The PDK used here is ASAP7 with modified .lib files: the timing, capacitance and power values were changed, while the .lef, .gds and wire RC files are unchanged. All results below are for the modified .lib, and differ from what the original PDK gives.

**src/rtl/cpu_step_controller.sv**
```systemverilog
// Clock-enable sequencer for the single-cycle CPU: produces one-cycle step_en
// pulses from a debounced step button or a free-run divider, with halt tracking.
module cpu_step_controller #(
    parameter int DEBOUNCE_CYCLES = 1_000_000,
    parameter int RUN_DIV         = 50_000_000
) (
    input  logic        clock100Mhz,
    input  logic        reset,
    input  logic        btn_step,
    input  logic        run_sw,
    input  logic        halt,
    output logic        step_en,
    output logic [15:0] cycle_count,
    output logic [1:0]  state
);

    localparam int DB_W  = $clog2(DEBOUNCE_CYCLES + 1);
    localparam int DIV_W = $clog2(RUN_DIV + 1);
    localparam logic [DB_W-1:0]  DB_LAST  = DB_W'(DEBOUNCE_CYCLES - 1);
    localparam logic [DIV_W-1:0] DIV_LAST = DIV_W'(RUN_DIV - 1);

    typedef enum logic [1:0] {
        IDLE   = 2'b00,
        RUN    = 2'b01,
        HALTED = 2'b10
    } state_t;

    state_t            state_q, state_nx;
    logic              btn_p0, btn_s, run_p0, run_s;
    logic              btn_db, btn_db_p1, press;
    logic [DB_W-1:0]   db_cnt;
    logic [DIV_W-1:0]  div_q, div_nx;
    logic              step_nx;

    // Stage 0/1: two-flop synchronisers for the raw board inputs
    always_ff @(posedge clock100Mhz or posedge reset) begin
        if (reset) begin
            btn_p0 <= 1'b0;
            btn_s  <= 1'b0;
            run_p0 <= 1'b0;
            run_s  <= 1'b0;
        end else begin
            btn_p0 <= btn_step;
            btn_s  <= btn_p0;
            run_p0 <= run_sw;
            run_s  <= run_p0;
        end
    end

    // Debounce: accept a new level only after it has differed for the full window
    always_ff @(posedge clock100Mhz or posedge reset) begin
        if (reset) begin
            btn_db    <= 1'b0;
            btn_db_p1 <= 1'b0;
            db_cnt    <= '0;
        end else begin
            btn_db_p1 <= btn_db;
            if (btn_s == btn_db) begin
                db_cnt <= '0;
            end else if (db_cnt == DB_LAST) begin
                btn_db <= btn_s;
                db_cnt <= '0;
            end else begin
                db_cnt <= db_cnt + DB_W'(1);
            end
        end
    end

    assign press = btn_db & ~btn_db_p1;

    always_comb begin
        state_nx = state_q;
        div_nx   = '0;
        step_nx  = 1'b0;
        unique case (state_q)
            IDLE: begin
                if (halt)       state_nx = HALTED;
                else if (run_s) state_nx = RUN;
                else if (press) step_nx  = 1'b1;
            end
            RUN: begin
                if (halt) begin
                    state_nx = HALTED;
                end else if (!run_s) begin
                    state_nx = IDLE;
                end else if (div_q == DIV_LAST) begin
                    step_nx = 1'b1;
                end else begin
                    div_nx = div_q + DIV_W'(1);
                end
            end
            HALTED: begin
                if (!run_s && !halt) state_nx = IDLE;
            end
            default: state_nx = IDLE;
        endcase
    end

    // Stage 2: registered FSM state, divider, pulse and step count
    always_ff @(posedge clock100Mhz or posedge reset) begin
        if (reset) begin
            state_q     <= IDLE;
            div_q       <= '0;
            step_en     <= 1'b0;
            cycle_count <= '0;
        end else begin
            state_q     <= state_nx;
            div_q       <= div_nx;
            step_en     <= step_nx;
            cycle_count <= cycle_count + 16'(step_en);
        end
    end

    assign state = state_q;

endmodule

```
**config.mk**
```make
export PLATFORM = asap7
export DESIGN_NAME = cpu_step_controller
export DESIGN_NICKNAME = d
export VERILOG_FILES = /design/src/rtl/cpu_step_controller.sv
export SDC_FILE = /design/constraint.sdc
export NUM_CORES = 1
export LEC_CHECK = 0
export BC_NLDM_LIB_FILES = /design/modified/asap7sc7p5t_AO_RVT_FF_nldm_211120.lib /design/modified/asap7sc7p5t_INVBUF_RVT_FF_nldm_220122.lib /design/modified/asap7sc7p5t_OA_RVT_FF_nldm_211120.lib /design/modified/asap7sc7p5t_SIMPLE_RVT_FF_nldm_211120.lib /design/modified/asap7sc7p5t_SEQ_RVT_FF_nldm_220123.lib
export BUFFER_PORTS_ARGS = -buffer_cell BUFx2_ASAP7_75t_R
export CORE_ASPECT_RATIO = 0.5
export CORE_MARGIN = 1.5
export CORE_UTILIZATION = 30
export CORNER = BC
export CTS_CLUSTER_SIZE = 14
export DETAILED_ROUTE_END_ITERATION = 6
export SLEW_MARGIN = 20
export SYNTH_ARGS = -nofsm -noshare
export SYNTH_HDL_FRONTEND = slang
export SYNTH_SLANG_ARGS = --single-unit
```
**constraint.sdc**
```tcl
# times in ps, capacitances in fF
create_clock -name clock100Mhz -period 380 [get_ports clock100Mhz]
set_input_delay 38 -clock clock100Mhz [delete_from_list [all_inputs] [get_ports clock100Mhz]]
set_output_delay 38 -clock clock100Mhz [all_outputs]
set_load 2 [all_outputs]
```
**asap7_excerpts/config.mk**
```make
# Excerpt of asap7/config.mk
# The design's config.mk overrides what is set with ?=.
export DONT_USE_CELLS          = *x1p*_ASAP7* *xp*_ASAP7*
export DONT_USE_CELLS          += SDF* ICG*
export IO_PLACER_H             ?= M4
export IO_PLACER_V             ?= M5
export PLACE_DENSITY ?= 0.60
export MIN_ROUTING_LAYER       ?= M2
export MIN_CLK_ROUTING_LAYER   ?= M4
export MAX_ROUTING_LAYER       ?= M7
```
**asap7_excerpts/tech.lef**
```lef
# Excerpt of asap7/lef/asap7_tech_1x_201209.lef
LAYER M1
  TYPE ROUTING ;
  DIRECTION VERTICAL ;
  PITCH 0.036 ;
  WIDTH 0.018 ;
END M1
LAYER M2
  TYPE ROUTING ;
  DIRECTION HORIZONTAL ;
  WIDTH 0.018 ;
  PITCH 0.045 0.036 ;
END M2
LAYER M3
  TYPE ROUTING ;
  DIRECTION VERTICAL ;
  PITCH 0.036 ;
  WIDTH 0.018 ;
END M3
LAYER M4
  TYPE ROUTING ;
  DIRECTION HORIZONTAL ;
  PITCH 0.048 ;
  WIDTH 0.024 ;
END M4
LAYER M5
  TYPE ROUTING ;
  DIRECTION VERTICAL ;
  PITCH 0.048 ;
  WIDTH 0.024 ;
END M5
LAYER M6
  TYPE ROUTING ;
  DIRECTION HORIZONTAL ;
  PITCH 0.064 ;
  WIDTH 0.032 ;
END M6
LAYER M7
  TYPE ROUTING ;
  DIRECTION VERTICAL ;
  PITCH 0.064 ;
  WIDTH 0.032 ;
  TYPE ROUTING ;
  DIRECTION VERTICAL ;
END M7
# Excerpt of asap7/lef/asap7sc7p5t_28_R_1x_220121a.lef
SITE asap7sc7p5t
  CLASS CORE ;
  SIZE 0.054 BY 0.270 ;
END asap7sc7p5t
```
**asap7_excerpts/setRC.tcl**
```tcl
# Excerpt of asap7/setRC.tcl
# Resistance in kohm and capacitance in fF, per um of wire. Final timing uses extracted values instead.
set_layer_rc -layer M2 -resistance 4.62311E-02 -capacitance 1.84542E-01
set_layer_rc -layer M3 -resistance 3.63251E-02 -capacitance 1.53955E-01
set_layer_rc -layer M4 -resistance 2.03083E-02 -capacitance 1.89434E-01
set_layer_rc -layer M5 -resistance 1.93005E-02 -capacitance 1.71593E-01
set_layer_rc -layer M6 -resistance 1.18619E-02 -capacitance 1.76146E-01
set_layer_rc -layer M7 -resistance 1.25311E-02 -capacitance 1.47030E-01
set_wire_rc -signal -resistance 3.23151E-02 -capacitance 1.73323E-01
set_wire_rc -clock -resistance 5.13971E-02 -capacitance 1.44549E-01
```
**asap7_excerpts/modified/cells.lib**
```liberty
/* modified .lib (not the original values) */
/* Excerpt of the modified library that the flow read. Cells: for some kinds of gate, the type with
   the most total area after synthesis of the first run. It also covers part of the worst setup path
   after layout of the first run. Some of that path's arcs have their delay table, with only the
   index points near the path's slews and loads. Of an arc's conditions, only those that set its
   delay on the path are kept. Further tables are examples, with their first few index points only.
   Units and nominal conditions, the same in each file, are given once. Other cells, attributes and
   tables are omitted. */
/* /design/modified/asap7sc7p5t_AO_RVT_FF_nldm_211120.lib (modified) */
library (asap7sc7p5t_AO_RVT_FF_nldm_211120) {
  delay_model : table_lookup;
  capacitive_load_unit (1,ff);
  leakage_power_unit : "1pW";
  time_unit : "1ps";
  voltage_unit : "1V";
  nom_voltage : 0.77;
  lu_table_template (delay_template_7x7_x1) {
    variable_1 : input_net_transition;
    variable_2 : total_output_net_capacitance;
  }
  cell (AO21x1_ASAP7_75t_R) {
    area : 0.08748;
    leakage_power () {
      value : 100.879;
    }
    pin (Y) {
      direction : output;
      function : "(A1 * A2) + (B)";
      timing () {
        related_pin : "A1";
        timing_sense : positive_unate;
        timing_type : combinational;
        cell_rise (delay_template_7x7_x1) {
          index_1 ("5, 10");
          index_2 ("0.72, 1.44, 2.88");
          values ( \
            "15.0127, 17.7822, 22.7429", \
            "16.0817, 18.8557, 23.8098" \
          );
        }
      }
    }
    pin (A1) {
      direction : input;
      capacitance : 0.527007;
      rise_capacitance : 0.527007;
      fall_capacitance : 0.519857;
    }
    pin (A2) {
      direction : input;
      capacitance : 0.539047;
      rise_capacitance : 0.539047;
      fall_capacitance : 0.538901;
    }
    pin (B) {
      direction : input;
      capacitance : 0.539294;
      rise_capacitance : 0.532795;
      fall_capacitance : 0.539294;
    }
  }
}
/* /design/modified/asap7sc7p5t_INVBUF_RVT_FF_nldm_220122.lib (modified) */
library (asap7sc7p5t_INVBUF_RVT_FF_nldm_211120) {
  lu_table_template (delay_template_7x7_x1) {
    variable_1 : input_net_transition;
    variable_2 : total_output_net_capacitance;
  }
  cell (BUFx3_ASAP7_75t_R) {
    area : 0.08748;
    leakage_power () {
      value : 172.214;
    }
    pin (Y) {
      direction : output;
      function : "A";
      timing () {
        related_pin : "A";
        timing_sense : positive_unate;
        timing_type : combinational;
        cell_rise (delay_template_7x7_x1) {
          index_1 ("5, 10");
          index_2 ("1.44, 2.88, 5.76");
          values ( \
            "14.3829, 16.4557, 20.0489", \
            "16.2785, 18.3242, 21.9039" \
          );
        }
      }
    }
    pin (A) {
      direction : input;
      capacitance : 0.617227;
      rise_capacitance : 0.617096;
      fall_capacitance : 0.617227;
    }
  }
  cell (INVx1_ASAP7_75t_R) {
    area : 0.04374;
    leakage_power () {
      value : 33.9208;
    }
    pin (Y) {
      direction : output;
      function : "!A";
      timing () {
        related_pin : "A";
        timing_sense : negative_unate;
        timing_type : combinational;
        cell_rise (delay_template_7x7_x1) {
          index_1 ("5, 10, 20");
          index_2 ("0.72, 1.44");
          values ( \
            "4.83918, 6.67921", \
            "6.21629, 8.24607", \
            "8.16516, 10.8613" \
          );
        }
      }
    }
    pin (A) {
      direction : input;
      capacitance : 0.642693;
      rise_capacitance : 0.642657;
      fall_capacitance : 0.642693;
    }
  }
}
/* /design/modified/asap7sc7p5t_OA_RVT_FF_nldm_211120.lib (modified) */
library (asap7sc7p5t_OA_RVT_FF_nldm_211120) {
  lu_table_template (delay_template_7x7_x1) {
    variable_1 : input_net_transition;
    variable_2 : total_output_net_capacitance;
  }
  cell (OA211x2_ASAP7_75t_R) {
    area : 0.11664;
    pin (Y) {
      direction : output;
      function : "(A1 * B * C) + (A2 * B * C)";
      timing () {
        related_pin : "C";
        timing_sense : positive_unate;
        timing_type : combinational;
        when : "(A1 * A2 * B)";
        cell_fall (delay_template_7x7_x1) {
          index_1 ("20, 40, 80");
          index_2 ("1.44, 2.88");
          values ( \
            "29.3952, 32.084", \
            "35.9223, 38.613", \
            "47.0166, 49.8794" \
          );
        }
      }
    }
    pin (A1) {
      direction : input;
      capacitance : 0.454579;
      rise_capacitance : 0.450777;
      fall_capacitance : 0.454579;
    }
    pin (A2) {
      direction : input;
      capacitance : 0.479152;
      rise_capacitance : 0.478856;
      fall_capacitance : 0.479152;
    }
    pin (B) {
      direction : input;
      capacitance : 0.367094;
      rise_capacitance : 0.367094;
      fall_capacitance : 0.361444;
    }
    pin (C) {
      direction : input;
      capacitance : 0.375699;
      rise_capacitance : 0.375699;
      fall_capacitance : 0.368879;
    }
  }
  cell (OAI21x1_ASAP7_75t_R) {
    area : 0.11664;
    leakage_power () {
      value : 119.047;
    }
    pin (Y) {
      direction : output;
      function : "(!A1 * !A2) + (!B)";
    }
    pin (A1) {
      direction : input;
      capacitance : 1.04094;
      rise_capacitance : 1.04094;
      fall_capacitance : 1.02893;
    }
    pin (A2) {
      direction : input;
      capacitance : 0.906293;
      rise_capacitance : 0.905192;
      fall_capacitance : 0.906293;
    }
    pin (B) {
      direction : input;
      capacitance : 1.15827;
      rise_capacitance : 1.15775;
      fall_capacitance : 1.15827;
    }
  }
}
/* /design/modified/asap7sc7p5t_SIMPLE_RVT_FF_nldm_211120.lib (modified) */
library (asap7sc7p5t_SIMPLE_RVT_FF_nldm_250407) {
  lu_table_template (delay_template_7x7) {
    variable_1 : input_net_transition;
    variable_2 : total_output_net_capacitance;
  }
  power_lut_template (power_template_7x7) {
    variable_1 : input_transition_time;
    variable_2 : total_output_net_capacitance;
  }
  cell (AND3x1_ASAP7_75t_R) {
    area : 0.08748;
    cell_leakage_power : 47.0721;
    leakage_power () {
      value : 47.0721;
    }
    pin (Y) {
      direction : output;
      function : "(A * B * C)";
      internal_power () {
        related_pin : "C";
        rise_power (power_template_7x7) {
          index_1 ("5, 10");
          index_2 ("0.72, 1.44, 2.88");
          values ( \
            "0.427307, 0.438912, 0.452915", \
            "0.414707, 0.426187, 0.440233" \
          );
        }
      }
    }
    pin (A) {
      direction : input;
      capacitance : 0.496525;
      rise_capacitance : 0.495841;
      fall_capacitance : 0.496525;
    }
    pin (B) {
      direction : input;
      capacitance : 0.46546;
      rise_capacitance : 0.46546;
      fall_capacitance : 0.45697;
    }
    pin (C) {
      direction : input;
      capacitance : 0.490517;
      rise_capacitance : 0.490517;
      fall_capacitance : 0.481443;
    }
  }
  cell (AND4x1_ASAP7_75t_R) {
    area : 0.10206;
    pin (Y) {
      direction : output;
      function : "(A * B * C * D)";
      timing () {
        related_pin : "C";
        timing_sense : positive_unate;
        timing_type : combinational;
        cell_rise (delay_template_7x7) {
          index_1 ("5, 10, 20");
          index_2 ("0.72, 1.44");
          values ( \
            "21.6526, 24.5961", \
            "22.4194, 25.3654", \
            "23.8847, 26.8231" \
          );
        }
      }
      timing () {
        related_pin : "D";
        timing_sense : positive_unate;
        timing_type : combinational;
        cell_rise (delay_template_7x7) {
          index_1 ("10, 20, 40");
          index_2 ("0.72, 1.44");
          values ( \
            "22.5804, 25.5224", \
            "23.6413, 26.5829", \
            "25.1061, 28.1206" \
          );
        }
      }
    }
    pin (A) {
      direction : input;
      capacitance : 0.499768;
      rise_capacitance : 0.498855;
      fall_capacitance : 0.499768;
    }
    pin (B) {
      direction : input;
      capacitance : 0.466533;
      rise_capacitance : 0.466533;
      fall_capacitance : 0.45852;
    }
    pin (C) {
      direction : input;
      capacitance : 0.465204;
      rise_capacitance : 0.465204;
      fall_capacitance : 0.45648;
    }
    pin (D) {
      direction : input;
      capacitance : 0.478843;
      rise_capacitance : 0.478843;
      fall_capacitance : 0.469564;
    }
  }
  cell (AND5x1_ASAP7_75t_R) {
    area : 0.11664;
    pin (Y) {
      direction : output;
      function : "(A * B * C * D * E)";
      timing () {
        related_pin : "D";
        timing_sense : positive_unate;
        timing_type : combinational;
        cell_rise (delay_template_7x7) {
          index_1 ("5, 10");
          index_2 ("5.76, 11.52");
          values ( \
            "43.7769, 60.0127", \
            "44.5564, 60.8081" \
          );
        }
      }
    }
    pin (A) {
      direction : input;
      capacitance : 0.429994;
      rise_capacitance : 0.428575;
      fall_capacitance : 0.429994;
    }
    pin (B) {
      direction : input;
      capacitance : 0.39599;
      rise_capacitance : 0.39599;
      fall_capacitance : 0.38829;
    }
    pin (C) {
      direction : input;
      capacitance : 0.394916;
      rise_capacitance : 0.394916;
      fall_capacitance : 0.38653;
    }
    pin (D) {
      direction : input;
      capacitance : 0.394671;
      rise_capacitance : 0.394671;
      fall_capacitance : 0.385825;
    }
    pin (E) {
      direction : input;
      capacitance : 0.425908;
      rise_capacitance : 0.425908;
      fall_capacitance : 0.416402;
    }
  }
  cell (NAND2x1_ASAP7_75t_R) {
    area : 0.08748;
    cell_leakage_power : 85.4367;
    leakage_power () {
      value : 85.4367;
    }
    pin (Y) {
      direction : output;
      function : "(!A) + (!B)";
      timing () {
        related_pin : "A";
        timing_sense : negative_unate;
        timing_type : combinational;
        cell_rise (delay_template_7x7) {
          index_1 ("5, 10");
          index_2 ("0.72, 1.44");
          values ( \
            "11.2447, 14.1479", \
            "13.6213, 16.5419" \
          );
        }
      }
    }
    pin (A) {
      direction : input;
      capacitance : 0.766076;
      rise_capacitance : 0.766076;
      fall_capacitance : 0.74217;
    }
    pin (B) {
      direction : input;
      capacitance : 0.76719;
      rise_capacitance : 0.766047;
      fall_capacitance : 0.76719;
    }
  }
  cell (NOR2x1_ASAP7_75t_R) {
    area : 0.08748;
    cell_leakage_power : 41.7443;
    leakage_power () {
      value : 41.7443;
    }
    pin (Y) {
      direction : output;
      function : "(!A * !B)";
      timing () {
        related_pin : "B";
        timing_sense : negative_unate;
        timing_type : combinational;
        cell_fall (delay_template_7x7) {
          index_1 ("10, 20");
          index_2 ("5.76, 11.52, 23.04, 46.08");
          values ( \
            "17.0543, 28.8482, 52.3245, 99.2147", \
            "19.8099, 31.6463, 55.1725, 102.074" \
          );
        }
      }
    }
    pin (A) {
      direction : input;
      capacitance : 1.05676;
      rise_capacitance : 1.02117;
      fall_capacitance : 1.05676;
    }
    pin (B) {
      direction : input;
      capacitance : 1.07106;
      rise_capacitance : 1.07106;
      fall_capacitance : 1.06916;
    }
  }
  cell (OR3x1_ASAP7_75t_R) {
    area : 0.08748;
    cell_leakage_power : 93.9206;
    leakage_power () {
      value : 93.9206;
    }
    pin (Y) {
      direction : output;
      function : "(A) + (B) + (C)";
      timing () {
        related_pin : "A";
        timing_sense : positive_unate;
        timing_type : combinational;
        cell_rise (delay_template_7x7) {
          index_1 ("5, 10, 20");
          index_2 ("0.72, 1.44");
          values ( \
            "8.4877, 10.2562", \
            "9.68337, 11.4541", \
            "11.3166, 13.1128" \
          );
        }
      }
      internal_power () {
        related_pin : "C";
        rise_power (power_template_7x7) {
          index_1 ("5, 10");
          index_2 ("0.72, 1.44");
          values ( \
            "0.29133, 0.300864", \
            "0.284077, 0.291658" \
          );
        }
      }
    }
    pin (A) {
      direction : input;
      capacitance : 0.679843;
      rise_capacitance : 0.679843;
      fall_capacitance : 0.678566;
    }
    pin (B) {
      direction : input;
      capacitance : 0.637714;
      rise_capacitance : 0.625518;
      fall_capacitance : 0.637714;
    }
    pin (C) {
      direction : input;
      capacitance : 0.672119;
      rise_capacitance : 0.65849;
      fall_capacitance : 0.672119;
    }
  }
  cell (TIEHIx1_ASAP7_75t_R) {
    area : 0.04374;
    cell_leakage_power : 0.916737;
    leakage_power () {
      value : 0.916737;
    }
    pin (H) {
      direction : output;
      function : "1";
    }
  }
  cell (XOR2x2_ASAP7_75t_R) {
    area : 0.16038;
    cell_leakage_power : 165.606;
    leakage_power () {
      value : 165.606;
    }
    pin (Y) {
      direction : output;
      function : "(A * !B) + (!A * B)";
      timing () {
        related_pin : "A";
        timing_sense : non_unate;
        timing_type : combinational;
        cell_rise (delay_template_7x7) {
          index_1 ("5, 10");
          index_2 ("1.44, 2.88");
          values ( \
            "28.6345, 31.8392", \
            "30.4534, 33.6632" \
          );
        }
      }
    }
    pin (A) {
      direction : input;
      capacitance : 0.736911;
      rise_capacitance : 0.679852;
      fall_capacitance : 0.736911;
    }
    pin (B) {
      direction : input;
      capacitance : 0.800488;
      rise_capacitance : 0.800488;
      fall_capacitance : 0.795648;
    }
  }
}
/* /design/modified/asap7sc7p5t_SEQ_RVT_FF_nldm_220123.lib (modified) */
library (asap7sc7p5t_SEQ_RVT_FF_nldm_220123) {
  lu_table_template (delay_template_7x7) {
    variable_1 : input_net_transition;
    variable_2 : total_output_net_capacitance;
  }
  power_lut_template (passive_power_template_7x1) {
    variable_1 : input_transition_time;
  }
  cell (DFFASRHQNx1_ASAP7_75t_R) {
    area : 0.37908;
    leakage_power () {
      value : 188.764;
    }
    pin (QN) {
      direction : output;
      function : "IQN";
      timing () {
        related_pin : "CLK";
        timing_sense : non_unate;
        timing_type : rising_edge;
        cell_rise (delay_template_7x7) {
          index_1 ("10, 20");
          index_2 ("1.44, 2.88, 5.76");
          values ( \
            "31.9208, 36.3534, 43.7071", \
            "33.979, 38.4112, 45.7673" \
          );
        }
      }
    }
    pin (CLK) {
      direction : input;
      capacitance : 0.452837;
      rise_capacitance : 0.452837;
      fall_capacitance : 0.452662;
      internal_power () {
        when : "(!D * !RESETN * !SETN * !QN)";
        rise_power (passive_power_template_7x1) {
          index_1 ("5, 10");
          values ( \
            "0.304395, 0.299991" \
          );
        }
      }
    }
    pin (D) {
      direction : input;
      capacitance : 0.561086;
      rise_capacitance : 0.561086;
      fall_capacitance : 0.55846;
    }
    pin (RESETN) {
      direction : input;
      capacitance : 0.722618;
      rise_capacitance : 0.722618;
      fall_capacitance : 0.720273;
    }
    pin (SETN) {
      direction : input;
      capacitance : 1.04801;
      rise_capacitance : 1.0459;
      fall_capacitance : 1.04801;
    }
    ff (IQN,IQNN) {
      clear : "!SETN";
      clocked_on : "CLK";
      next_state : "!D";
      preset : "!RESETN";
    }
  }
}
```
Results with the modified .lib:
After elaboration in Yosys (flattened, before gate mapping):

Cells that the tools add are included.

* add/sub/neg operators: 3
* equal/unequal tests: 8
* muxes and demuxes: 19
* bitwise logic cells: 3
* reductions and logical operators: 6

Operator list (count)
* 2-to-1 mux 26 bit: 4
* 2-to-1 mux 20 bit: 2
* adder 26 x 1 -> 26 bit, second input constant: 1
* == test 26 bit, second input constant: 1
* adder 20 x 1 -> 20 bit, second input constant: 1
* == test 20 bit, second input constant: 1
* adder 16 x 1 -> 16 bit: 1
* 2-to-1 mux 2 bit: 5
* 2-to-1 mux 1 bit: 6
* != test 3 bit, second input constant: 2
* one-hot mux 2 bit (3 select lines): 1
* AND reduction 3 bit: 1
* == test 2 x 1 -> 1 bit, second input constant: 1
* == test 2 bit, second input constant: 1
* logical NOT 1 bit: 2
* logical NOT 2 bit: 1
* != test 2 bit, second input constant: 1
* NOT 1 bit: 2
* one-hot mux 1 bit (2 select lines): 1
* AND reduction 2 bit: 1
* AND 1 bit: 1
* == test 1 bit: 1
* logical AND 1 bit: 1

* register bits after elaboration: 71
* bits of input ports: 5
* output and inout port bits: 19
* word-level logic and storage cells: 50

Depth between registers and ports, before layout:

Gate-level depths: netlist of the first run.

* depth after elaboration: 6
* depth in mapped cells: 7
* depth with buffers taken out: 5

Worst setup path before layout of the first run:

OpenSTA, ideal clock, no wires.

* path kind: register to register
* from: register db_cnt[1]
* to: register db_cnt[17]
* setup time: 11.1 ps
* arrival time: 191.2 ps
* data required time: 368.9 ps
* path slack: 177.7 ps
* stages on the path, launching flop included: 7
* buffers on the path: 1
* clock period less this slack: 202.3 ps
* cells stage by stage: DFFASRHQNx1 OR5x1 BUFx6f OR5x1 OR4x1 XOR2x2 AND2x4

* word-level cells in the longest chain between the ends: 3
* elaborated cells between the ends (all ways): 4
* those cells by class: 1 x add/sub; 1 x eq/ne; 2 x mux

Ends and longest elaborated chain
* start, declared: RTL line 31 `logic [DB_W-1:0] db_cnt;`
* start signal, assigned: RTL line 64 `db_cnt <= db_cnt + DB_W'(1);`
* adder 20 x 1 -> 20 bit or == test 20 bit (tied branches): RTL line 64, 60
* 2-to-1 mux 20 bit *: RTL line 60 `end else if (db_cnt == DB_LAST) begin`
* 2-to-1 mux 20 bit *: RTL line 58 `if (btn_s == btn_db) begin`

Mark *: on every way between the ends. The rest lies on a longest branch, timed or not.
A chain may end at the register's enable or synchronous reset.

Final worst setup path of the first run:

* from: register div_q[10]
* to: register div_q[20]

* word-level cells in the longest chain between the ends: 5
* elaborated cells between the ends (all ways): 6
* those cells by class: 1 x add/sub; 1 x eq/ne; 4 x mux

Ends and longest elaborated chain
* start, declared: RTL line 32 `logic [DIV_W-1:0] div_q, div_nx;`
* start signal, assigned: RTL line 108 `div_q <= div_nx;`
* adder 26 x 1 -> 26 bit or == test 26 bit (tied branches): RTL line 89, 86
* 2-to-1 mux 26 bit *: RTL line 86 `end else if (div_q == DIV_LAST) begin`
* 2-to-1 mux 26 bit *: RTL line 84 `end else if (!run_s) begin`
* 2-to-1 mux 26 bit *: RTL line 82 `if (halt) begin`
* 2-to-1 mux 26 bit *: RTL line 75 `unique case (state_q)`

Marks and branches as above.

The excerpt's cells in the synthesized netlist of the first run:

Instances and area
* DFFASRHQNx1: count 71, area 26.915 um2
* AND3x1: count 34, area 2.974 um2
* OR3x1: count 24, area 2.100 um2
* NAND2x1: count 22, area 1.925 um2
* XOR2x2: count 12, area 1.925 um2
* OAI21x1: count 16, area 1.866 um2
* INVx1: count 28, area 1.225 um2
* NOR2x1: count 9, area 0.787 um2
* AND4x1: count 6, area 0.612 um2
* BUFx3: count 7, area 0.612 um2
* OA211x2: count 5, area 0.583 um2
* AO21x1: count 2, area 0.175 um2
* AND5x1: count 1, area 0.117 um2
* TIEHIx1: count 1, area 0.044 um2
* other types (10): count 67, area 7.115 um2
* all cells: count 305, area 48.974 um2

Worst setup path after layout of the first run, arc by arc:

With extracted wires. A load is pins plus wire; the timer also models wire resistance, so a delay can differ from the table's value at that load.

* path kind: register to register
* launch clock arrival: 56.3 ps

Arc by arc
* DFFASRHQNx1: pins CLK -> QN, edge in and out rise -> rise, wire delay to the input 0.0 ps, input transition 18.5 ps, fanout 7, load 5.60 fF, cell delay 44.9 ps
* AND4x1: pins D -> Y, edge in and out rise -> rise, wire delay to the input 0.2 ps, input transition 33.4 ps, fanout 1, load 0.54 fF, cell delay 23.9 ps
* AND4x1: pins C -> Y, edge in and out rise -> rise, wire delay to the input 0.0 ps, input transition 9.5 ps, fanout 1, load 0.48 fF, cell delay 21.3 ps
* AND5x1: pins D -> Y, edge in and out rise -> rise, wire delay to the input 0.0 ps, input transition 9.3 ps, fanout 2, load 1.79 fF, cell delay 33.2 ps
* NOR2x1: pins B -> Y, edge in and out rise -> fall, wire delay to the input 0.2 ps, input transition 18.4 ps, fanout 25, load 15.09 fF, cell delay 37.1 ps
* OA211x2: pins C -> Y, edge in and out fall -> fall, wire delay to the input 3.7 ps, input transition 75.2 ps, fanout 1, load 0.63 fF, cell delay 44.1 ps

* arrival time: 264.9 ps
* data required time: 432.9 ps
* path slack: 168.0 ps

Results with the modified .lib:
==> reports/results.tsv, run 1 <==
metric	value	unit
end_kind	register	
finalMaxSlewViolations	0	
synth_area_leaders	DFFASRHQNx1 55%, AND3x1 6.1%, OR3x1 4.3%	
power.density	6059	nW/um2
ios	24	
yosysSeqAreaShare	0.5496	
cp.arrival	265	ps
die_y	12.04	um
timing.final.crit_share	0.5579	
total_power	341.2	uW
timing.fmax	4.717	GHz
track_usage	0.03776	
drc	0	
crit_path_frequent_cell	AND4x1	
yosysWarnings	1	
drt-wirelength-per-cell	1.591	um
multiInputGateArea	19.74	um2
design_area	56.32	um2
cts_made_buffers	9	
cpPeakStageDelay	45	ps
worst-slew-pin-transition	191.8	ps
dr_wl_m3	368	um
crit_path_top_delay_cell	DFFASRHQNx1	
status	finished, final reports clean	
h-tree-depth	3	
required	433	ps
first_pass_iters	4	
netlist-cell-type-count	24	
die_x	21.07	um
path_max_fanout	25	
dpl_cell_area	54.60	um2
clock_latency	57	ps
antenna_left	0	
finalCriticalPeriod	212.0	ps
clock_skew	3.443	ps
place_inst	452	
p_leak	25.51	nW
hpwl	524.8	um
regArea	26.91	um2
vias	2961	
setup_viol	0	
ir_drop	1.476	mV
die-area	253.6	um2
r2r-start	div_q[10]	
worstSetupPathType	reg -> reg	
critPathLaunch	div_q[10]	
cts_tree	done	
clockBufferDepth	2	
fillers	782	
grt_pass1_wl	1266	um
grt_setup_unrepaired	false	
grt_pass1_vias	2713	
stdcell_count	472	
finalNetCount	406	
rows	33	
overflow	0	
cts-root-buf	BUFx4	
syn_area_per_cell	0.1606	um2
tns	0	ps
path_clk_slew	19	ps
hp-class	in -> reg	
clock_sink_count	71	
first_iter_violations	109	
cp_num_buf_inv	0	
hp-start	halt	
hold_slack	5.589	ps
synth_seq_cells	71	
wirelength	751	um
slew_headroom	0.4007	
drive_above_1_share	0.2512	
hold_viol_final	0	
routed_via_density	6.273	
netlist_area	48.97	um2
wl_m4	38	um
initial_utilization	0.3048	
grt_max_degree	72	
worstPathCellList	AND4x1, AND4x1, AND5x1, NOR2x1, OA211x2	
portBuffers	23	
place_congestion	0.5374	
critPathLaunchType	register	
coreArea	160.7	um2
path_delay_family	simple AND/OR/NAND/NOR gates	
wl_m2	320	um
syn_inst	305	
yosys.area.top_type	DFFASRHQNx1	
syn_to_final_growth	15.00	%
insertedDiodeCount	0	
drv_cap	0	
synth_top_area_share	0.5496	
-- layout by cell type, fill, tap and decap left out --
cell type    netlist  routed
OR4x1             15      15
OR3x1             24      24
INVx2              0       4
OA211x2            5       5
OA21x2             2       2
NAND2x1           22      22
BUFx2              4      29
AND5x1             1       1
DFFASRHQNx1       71      71
TIEHIx1            1      71
XNOR2x2            9       9
NOR2x1             9       9
BUFx4f             0       1
AO21x1             2       2
AND2x2            16      16
OR2x2             13      13
OR5x1              4       4
BUFx4              0       9
OAI21x1           16      16
AND3x1            34      34
INVx1             28      27
XNOR2x1            2       2
AND2x4             1       1
INVx3              0       1
XOR2x2            12      12
AND4x1             6       6
-- cell families (layout without fill, tap and decap cells) --
group           count (synthesis)  count (layout)  synth area share
simple gates                  145             145            0.2694
compound gates                 25              25           0.05776
buf+inv                        40              71           0.04644
other cells                     1              71         0.0008931
flops                          71              71            0.5496
xor+xnor                       23              23           0.07592
-- what timing repair did --
| item | 4_1_cts | 5_1_grt |
|---|---|---|
| setup buffers | 0 | 0 |
| hold buffers | 4 | 0 |
| resized for setup | 0 | 0 |
| endpoints found under the hold margin | 2 | 0 |
-- path summary, 6_finish.rpt --
path | endpoint | slack, ps | cells after the start
max in group asynchronous | db_cnt[10] | 312 | 2
min in group asynchronous | cycle_count[14] | 36 | 2
max reg2reg | div_q[20] | 168 | 5
max | div_q[20] | 168 | 5
min | state[0] | 6 | 3
min reg2reg | run_s | 21 | 1
-- flip-flops by register name, indices dropped and copies added (netlist names) --
register and flops:
db_cnt 20, run_p0 1, div_q 26, run_s 1, btn_s 1, step_en 1, btn_db_p1 1, cycle_count 16
btn_db 1, btn_p0 1, state 2
-- synthesized netlist by cell type --
master	instances
AO21x1	2
OR5x1	4
XNOR2x2	9
BUFx2	4
OA21x2	2
NOR2x1	9
OA211x2	5
OAI21x1	16
AND4x1	6
BUFx3	7
AND3x1	34
NAND2x1	22
XNOR2x1	2
XOR2x2	12
OR3x1	24
AND2x4	1
AND2x2	16
OR4x1	15
OR2x2	13
DFFASRHQNx1	71
INVx1	28
TIEHIx1	1
AND5x1	1
BUFx6f	1
-- stage by stage --
stage	worst slack [ps]	utilization
floorplan	177.7	-
global placement	175.1	0.3398
detailed placement	171.3	0.3398
CTS	168.2	0.3505
global route	157.3	0.3505
finish	168.0	0.3505
-- worst register-to-register path, delay by kind of cell, from the launching register on --
family | cells | stage delay, ps
compound gates | 1 | 48
flops | 1 | 45
simple gates | 4 | 116
-- where the power goes --
part / switching (mW) / leakage [nW] / internal, mW
Clock: 0.0887 / 1.29 / 0.0837
Sequential: 0.00202 / 7.10 / 0.146
Combinational: 0.0149 / 17.1 / 0.00622
-- area by class of cell --
class,instances,share of cell area
Timing Repair Buffer,27,0.03495
Clock buffer,12,0.02097
Tie cell,71,0.05514
Sequential cell,71,0.4779
Clock inverter,4,0.004401
Tap cell,66,0.03417
Inverter,28,0.02200
Multi-Input combinational cell,193,0.3505
-- metal layers --
metal	global-route usage	vias to the layer above	part of all wire
M1	-	1140	-
M2	0.08748	1694	0.43
M3	0.07128	97	0.49
M4	0.01330	30	0.051
M5	0.01309	0	0.032
M6	0	0	0
M7	0	-	0
(Power assumes the default switching activity.)
==> run 2: changes to the inputs <==
==> constraint.sdc (replaced) <==
# times in ps, capacitances in fF
create_clock -name clock100Mhz -period 170 [get_ports clock100Mhz]
set_input_delay 17 -clock clock100Mhz [delete_from_list [all_inputs] [get_ports clock100Mhz]]
set_output_delay 17 -clock clock100Mhz [all_outputs]
set_load 2 [all_outputs]
Results with the modified .lib:
==> reports/results.tsv, run 2 (synthesis gave the netlist of run 1 again) <==
metric	value	unit	change
status	finished with violations		
violations	negative hold slack, negative setup slack		
die-area	253.6	um2	unchanged
die_x	21.07	um	unchanged
largest_reg_flops	26		unchanged
h-tree-depth	3		unchanged
r2r_cells	6		+1
routed_via_density	6.141		-2.1%
hp-class	in -> async		
clock_sink_count	71		unchanged
timing.fmax	5.443	GHz	+15%
die_y	12.04	um	unchanged
cts_tree	done		
drv_cap	0		unchanged
initial_utilization	0.3048		unchanged
timing.final.crit_share	1.081		+0.5229
wl_m4	40	um	+5.3%
end_kind	register		
insertedDiodeCount	0		unchanged
worstPathCellList	OR5x1, OR3x2, BUFx6f, OR3x1, NAND2x1, AND3x1		
track_usage	0.04226		+0.004493
cpPeakStageDelay	38	ps	-7 ps
finalMaxSlewViolations	0		unchanged
internal_power	544.6	uW	+130%
syn_to_final_growth	29.27	%	
finalNetCount	475		+17%
post-place-ws	-14.92	ps	-186.2 ps
drc	0		unchanged
crit_path_top_delay_cell	OR5x1		
place_congestion	0.5385		+0.20%
clockBufferDepth	2		unchanged
finalCriticalPeriod	183.7	ps	-28.27 ps
worstSetupPathType	reg -> reg		
path_clk_slew	18	ps	about the same
timing.rr.end	div_q[17]		
hpwl	592.6	um	+13%
p_seq_frac	0.426		-0.007
p_sw	227.0	uW	+110%
p_leak	40.10	nW	+57%
first_pass_iters	2		-2
dpl_cell_area	59.75	um2	+9.4%
most-common-layout-cells	71 x DFFASRHQNx1, 71 x TIEHIx1, 57 x BUFx3, 34 x AND3x1, 33 x BUFx2		
overflow	0		unchanged
path_max_fanout	6		-76%
dr.max_layer_used	M5		
r2r-start	div_q[1]		
wl_m2	348	um	+8.8%
drive_above_1_share	0.3615		+0.1103
coreArea	160.7	um2	unchanged
first_iter_violations	72		-34%
design_area	63.31	um2	+12%
clock_latency	57	ps	about the same
dr_wl_m3	427	um	+16%
vias	3310		+12%
cp.arrival	231	ps	-34 ps
fillers	771		-1.4%
slew_headroom	0.6647		+0.2640
top_regs	div_q x26, db_cnt x20, cycle_count x16		
antenna_left	0		unchanged
power.share.switching	0.2941		-0.01523
clock_skew	3.341	ps	-0.1017 ps
portBuffers	23		unchanged
regToRegSetupSlack	-14	ps	-182 ps
tns	-179.6	ps	-179.6 ps
combPwrFrac	0.075		+0.013
grt_pass1_vias	3109		+15%
required	217	ps	-216 ps
p_clk_frac	0.498		-0.007
cts_made_buffers	9		unchanged
grt_pass1_wl	1430	um	+13%
rows	33		unchanged
hold_viol_final	14		+14
worst-slew-pin-transition	107.3	ps	-84.47 ps
critPathLaunchType	register		
cts-root-buf	BUFx4		
wirelength	843	um	+12%
setup_viol	24		+24
layout_setup_ws	-13.73	ps	-181.7 ps
grt_setup_unrepaired	true		
hold_slack	-2.472	ps	-8.061 ps
ir_drop	3.753	mV	+150%
power.density	12190	nW/um2	+100%
grt_max_degree	72		unchanged
drt-wirelength-per-cell	1.564	um	-1.7%
ios	24		unchanged
regMostFlops	div_q		
total_power	771.6	uW	+130%
-- run 2: cell types whose count changed in the layout (fill, tap and decap cells not counted), moves of 3 or more --
| cell | before | now |
|---|---|---|
| AND2x2 | 16 | 11 |
| AND2x4 | 1 | 6 |
| BUFx2 | 29 | 33 |
| BUFx3 | 0 | 57 |
| BUFx6f | 0 | 7 |
| INVx2 | 4 | 1 |
-- run 2: per-stage QoR --
step / instances / hold slack [ps] / utilization
floorplan: 375 / 9.421 / -
global placement: 505 / 22.85 / 0.3718
detailed placement: 505 / 22.88 / 0.3718
CTS: 535 / 1.726 / 0.3909
global route: 539 / 0.8100 / 0.3939
finish: 539 / -2.472 / 0.3939
-- run 2: critical path: cells and delay by family (launching register included) --
kind	cells	cell delay [ps]
buffers and inverters	1	20
AND/OR/NAND/NOR	5	120
flip-flops	1	33
-- run 2: layer usage --
layer / up-vias / global-route usage
M1: 1277 / -
M2: 1886 / 0.09600
M3: 116 / 0.08442
M4: 31 / 0.01114
M5: 0 / 0.01437
M6: 0 / 0
M7: - / 0
-- run 2: timing repair --
| item | CTS | global route |
|---|---|---|
| hold buffers | 8 | 0 |
| endpoints found under the hold margin | 6 | 0 |
| setup buffers | 6 | 4 |
| pin swaps | 15 | 6 |
| gates cloned | 2 | 0 |
| setup endpoints to repair | 31 | 34 |
| gates resized for setup | 7 | 3 |
-- run 2: area by class of cell --
class	count	area, um2	share of cell area
multi-input cells	194	20.51	0.3240
tie cells	71	3.106	0.04906
well taps	66	1.925	0.03040
clock buffers	13	1.298	0.02050
inverters	28	1.225	0.01935
clock inverters	1	0.05832	0.0009212
flip-flops and latches	71	26.91	0.4251
repair buffers	95	8.267	0.1306
-- run 2: power groups by stage --
stage	Combinational (mW)	Sequential (mW)	Clock [mW]
2_1_floorplan	0.0385	0.340	0
3_3_place_gp	0.0528	0.339	0
3_5_place_dp	0.0531	0.339	0
4_1_cts	0.0580	0.329	0.393
5_1_grt	0.0626	0.329	0.411
6_report	0.0582	0.329	0.385
-- run 2: worst max-delay path by stage --
| stage | start | slack, ps | cells past startpoint | to |
|---|---|---|---|---|
| 2_1_floorplan | db_cnt[1] | -32 | 6 | db_cnt[17] |
| 3_3_place_gp | div_q[4] | -11 | 6 | div_q[17] |
| 3_5_place_dp | div_q[4] | -15 | 6 | div_q[0] |
| 4_1_cts | div_q[1] | -13 | 6 | div_q[15] |
| 5_1_grt | div_q[1] | -18 | 6 | div_q[24] |
| 6_report | div_q[1] | -14 | 6 | div_q[17] |
==> run 3: changes to the inputs <==
--- a/config.mk
+++ b/config.mk
@@ -8,7 +8,7 @@
 export BC_NLDM_LIB_FILES = /design/modified/asap7sc7p5t_AO_RVT_FF_nldm_211120.lib /design/modified/asap7sc7p5t_INVBUF_RVT_FF_nldm_220122.lib /design/modified/asap7sc7p5t_OA_RVT_FF_nldm_211120.lib /design/modified/asap7sc7p5t_SIMPLE_RVT_FF_nldm_211120.lib /design/modified/asap7sc7p5t_SEQ_RVT_FF_nldm_220123.lib
 export BUFFER_PORTS_ARGS = -buffer_cell BUFx2_ASAP7_75t_R
 export CORE_ASPECT_RATIO = 0.5
-export CORE_MARGIN = 1.5
+export CORE_MARGIN = 1.2
 export CORE_UTILIZATION = 30
 export CORNER = BC
 export CTS_CLUSTER_SIZE = 14
Results with the modified .lib:
==> reports/results.tsv, run 3 (synthesis gave the netlist of run 1 again) <==
metric	value	unit	change
slew_headroom	0.8012		+0.1366
regToRegSetupSlack	-15	ps	-2 ps
p_leak	42.01	nW	+4.8%
path_clk_slew	22	ps	+4 ps
grt_setup_unrepaired	true		
rows	32		-3.0%
place_congestion	0.5163		-4.1%
end_kind	register		
path_max_fanout	6		unchanged
p_seq_frac	0.382		-0.044
drive_above_1_share	0.3799		+0.01835
cpPeakStageDelay	37	ps	about the same
drc	0		unchanged
whs_path_depth	4		
syn_to_final_growth	32.06	%	
power.share.switching	0.3220		+0.02788
stdcell_count	551		+2.2%
vias	3358		+1.5%
crit_path_top_delay_cell	OR5x1		
finalMaxSlewViolations	0		unchanged
combPwrFrac	0.076		about the same
cts_tree	done		
portBuffers	23		unchanged
worstPathCellList	OR5x1, OR3x2, BUFx6f, OR2x2, XNOR2x2, AND2x2		
violations	negative setup slack		
timing.final.crit_share	1.091		+0.01030
min_to	btn_p0		
routed_via_density	6.094		-0.76%
hpwl	617.5	um	+4.2%
post-place-ws	-13.44	ps	+1.484 ps
hp-start	btn_step		
layout_setup_ws	-15.49	ps	-1.751 ps
hold_slack	5.836	ps	+8.308 ps
initial_utilization	0.3152		+0.01047
die_x	20.47	um	-2.8%
hp-class	in -> reg		
wirelength	844	um	+0.12%
timing.fmax	5.391	GHz	-0.94%
cts_made_buffers	9		unchanged
worst-slew-pin-transition	63.60	ps	-43.71 ps
total_power	858.4	uW	+11%
cp.arrival	233	ps	+3 ps
die-area	234.1	um2	-7.7%
die_y	11.44	um	-5.0%
timing.rr.end	div_q[25]		
insertedDiodeCount	0		unchanged
worstSetupPathType	reg -> reg		
clock_skew	4.169	ps	+0.8281 ps
track_usage	0.04605		+0.003798
first_iter_violations	51		-29%
fillers	767		-0.52%
ios	24		unchanged
drv_cap	0		unchanged
coreArea	155.4	um2	-3.3%
internal_power	581.9	uW	+6.8%
place_inst	509		+0.79%
grt_pass1_vias	3183		+2.4%
grt_pass1_wl	1413	um	-1.2%
r2r_cells	6		unchanged
status	finished with violations		
antenna_left	0		unchanged
setup_viol	24		unchanged
ir_drop	3.709	mV	-1.2%
regMostFlops	div_q		
finalNetCount	487		+2.5%
most-common-layout-cells	71 x DFFASRHQNx1, 71 x TIEHIx1, 64 x BUFx3, 34 x AND3x1, 34 x BUFx2		
grt_max_degree	23		-68%
top_regs	div_q x26, db_cnt x20, cycle_count x16		
r2r-start	div_q[4]		
overflow	0		unchanged
power.density	13270	nW/um2	+8.9%
largest_reg_flops	26		unchanged
p_sw	276.4	uW	+22%
clockBufferDepth	2		unchanged
drt-wirelength-per-cell	1.532	um	-2.1%
hold_viol_final	0		-14
h-tree-depth	3		unchanged
cts-root-buf	BUFx4		
required	218	ps	about the same
p_clk_frac	0.542		+0.044
clock_sink_count	71		unchanged
finalCriticalPeriod	185.5	ps	+1.751 ps
clock_latency	59	ps	+2 ps
first_pass_iters	2		unchanged
critPathLaunchType	register		
run 3: cell types whose count changed in the layout (fill, tap and decap cells not counted), moves of 2 or more:
cell,previous run,this run
BUFx6f,7,9
BUFx3,57,64
INVx3,0,2
INVx4,0,2
BUFx4f,2,0
INVx6,0,2
run 3: final cells by class:
cell class | instances | area, um2 | area share
clock buffer | 10 | 1.239 | 0.01916
clock inverter | 6 | 0.5540 | 0.008566
inverter | 28 | 1.239 | 0.01916
multi-input combinational | 194 | 20.37 | 0.3149
sequential | 71 | 26.91 | 0.4161
tap | 64 | 1.866 | 0.02885
tie | 71 | 3.106 | 0.04802
timing repair buffer | 107 | 9.390 | 0.1452
run 3: repair_timing:
item                                    4_1_cts  5_1_grt
hold buffers                                 10        1
pin swaps                                    25       18
gates resized for setup                       6        4
setup buffers                                 6        7
gates cloned                                  1        1
endpoints found under the hold margin        24        1
endpoints found under the setup margin       31       32
run 3: stage by stage:
step	TNS (ps)	instance area, um2	utilization
detailed placement	-275.0	60.29	0.3880
floorplan	-280.6	52.58	-
global route	-282.7	64.68	0.4163
finish	-228.7	64.68	0.4163
CTS	-200.1	63.82	0.4108
global placement	-228.4	60.29	0.3880
run 3: worst max path at each step:
stage                 endpoint  slack (ps)  startpoint  cells after the start
finish               div_q[25]         -15    div_q[4]                      6
global route         div_q[15]         -18    div_q[4]                      6
CTS                  div_q[25]         -13    div_q[1]                      6
detailed placement   div_q[24]         -13    div_q[3]                      6
global placement     div_q[17]         -10    div_q[3]                      6
floorplan           db_cnt[17]         -32   db_cnt[1]                      6
run 3: power groups by stage:
stage | Combinational (mW) | Clock [mW] | Sequential, mW
after floorplan | 0.0385 | 0 | 0.340
after global placement | 0.0561 | 0 | 0.339
after detailed placement | 0.0563 | 0 | 0.339
after CTS | 0.0622 | 0.474 | 0.328
after global routing | 0.0696 | 0.494 | 0.328
final | 0.0650 | 0.465 | 0.328
run 3: per-layer routing:
layer  global-route usage  routed length, um  up-vias
M4                0.01789                 42       31
M5                0.01668                 26        0
M3                0.09118                433      111
M2                0.09943                341     1912
M7                      0                  0        -
M6                      0                  0        0
M1                      -                  -     1304
run 3: critical path, delay by kind of cell (launching register included):
kind	cells	cell delay, ps
simple gates	4	94
buf+inv	1	20
xor+xnor	1	24
flops	1	35
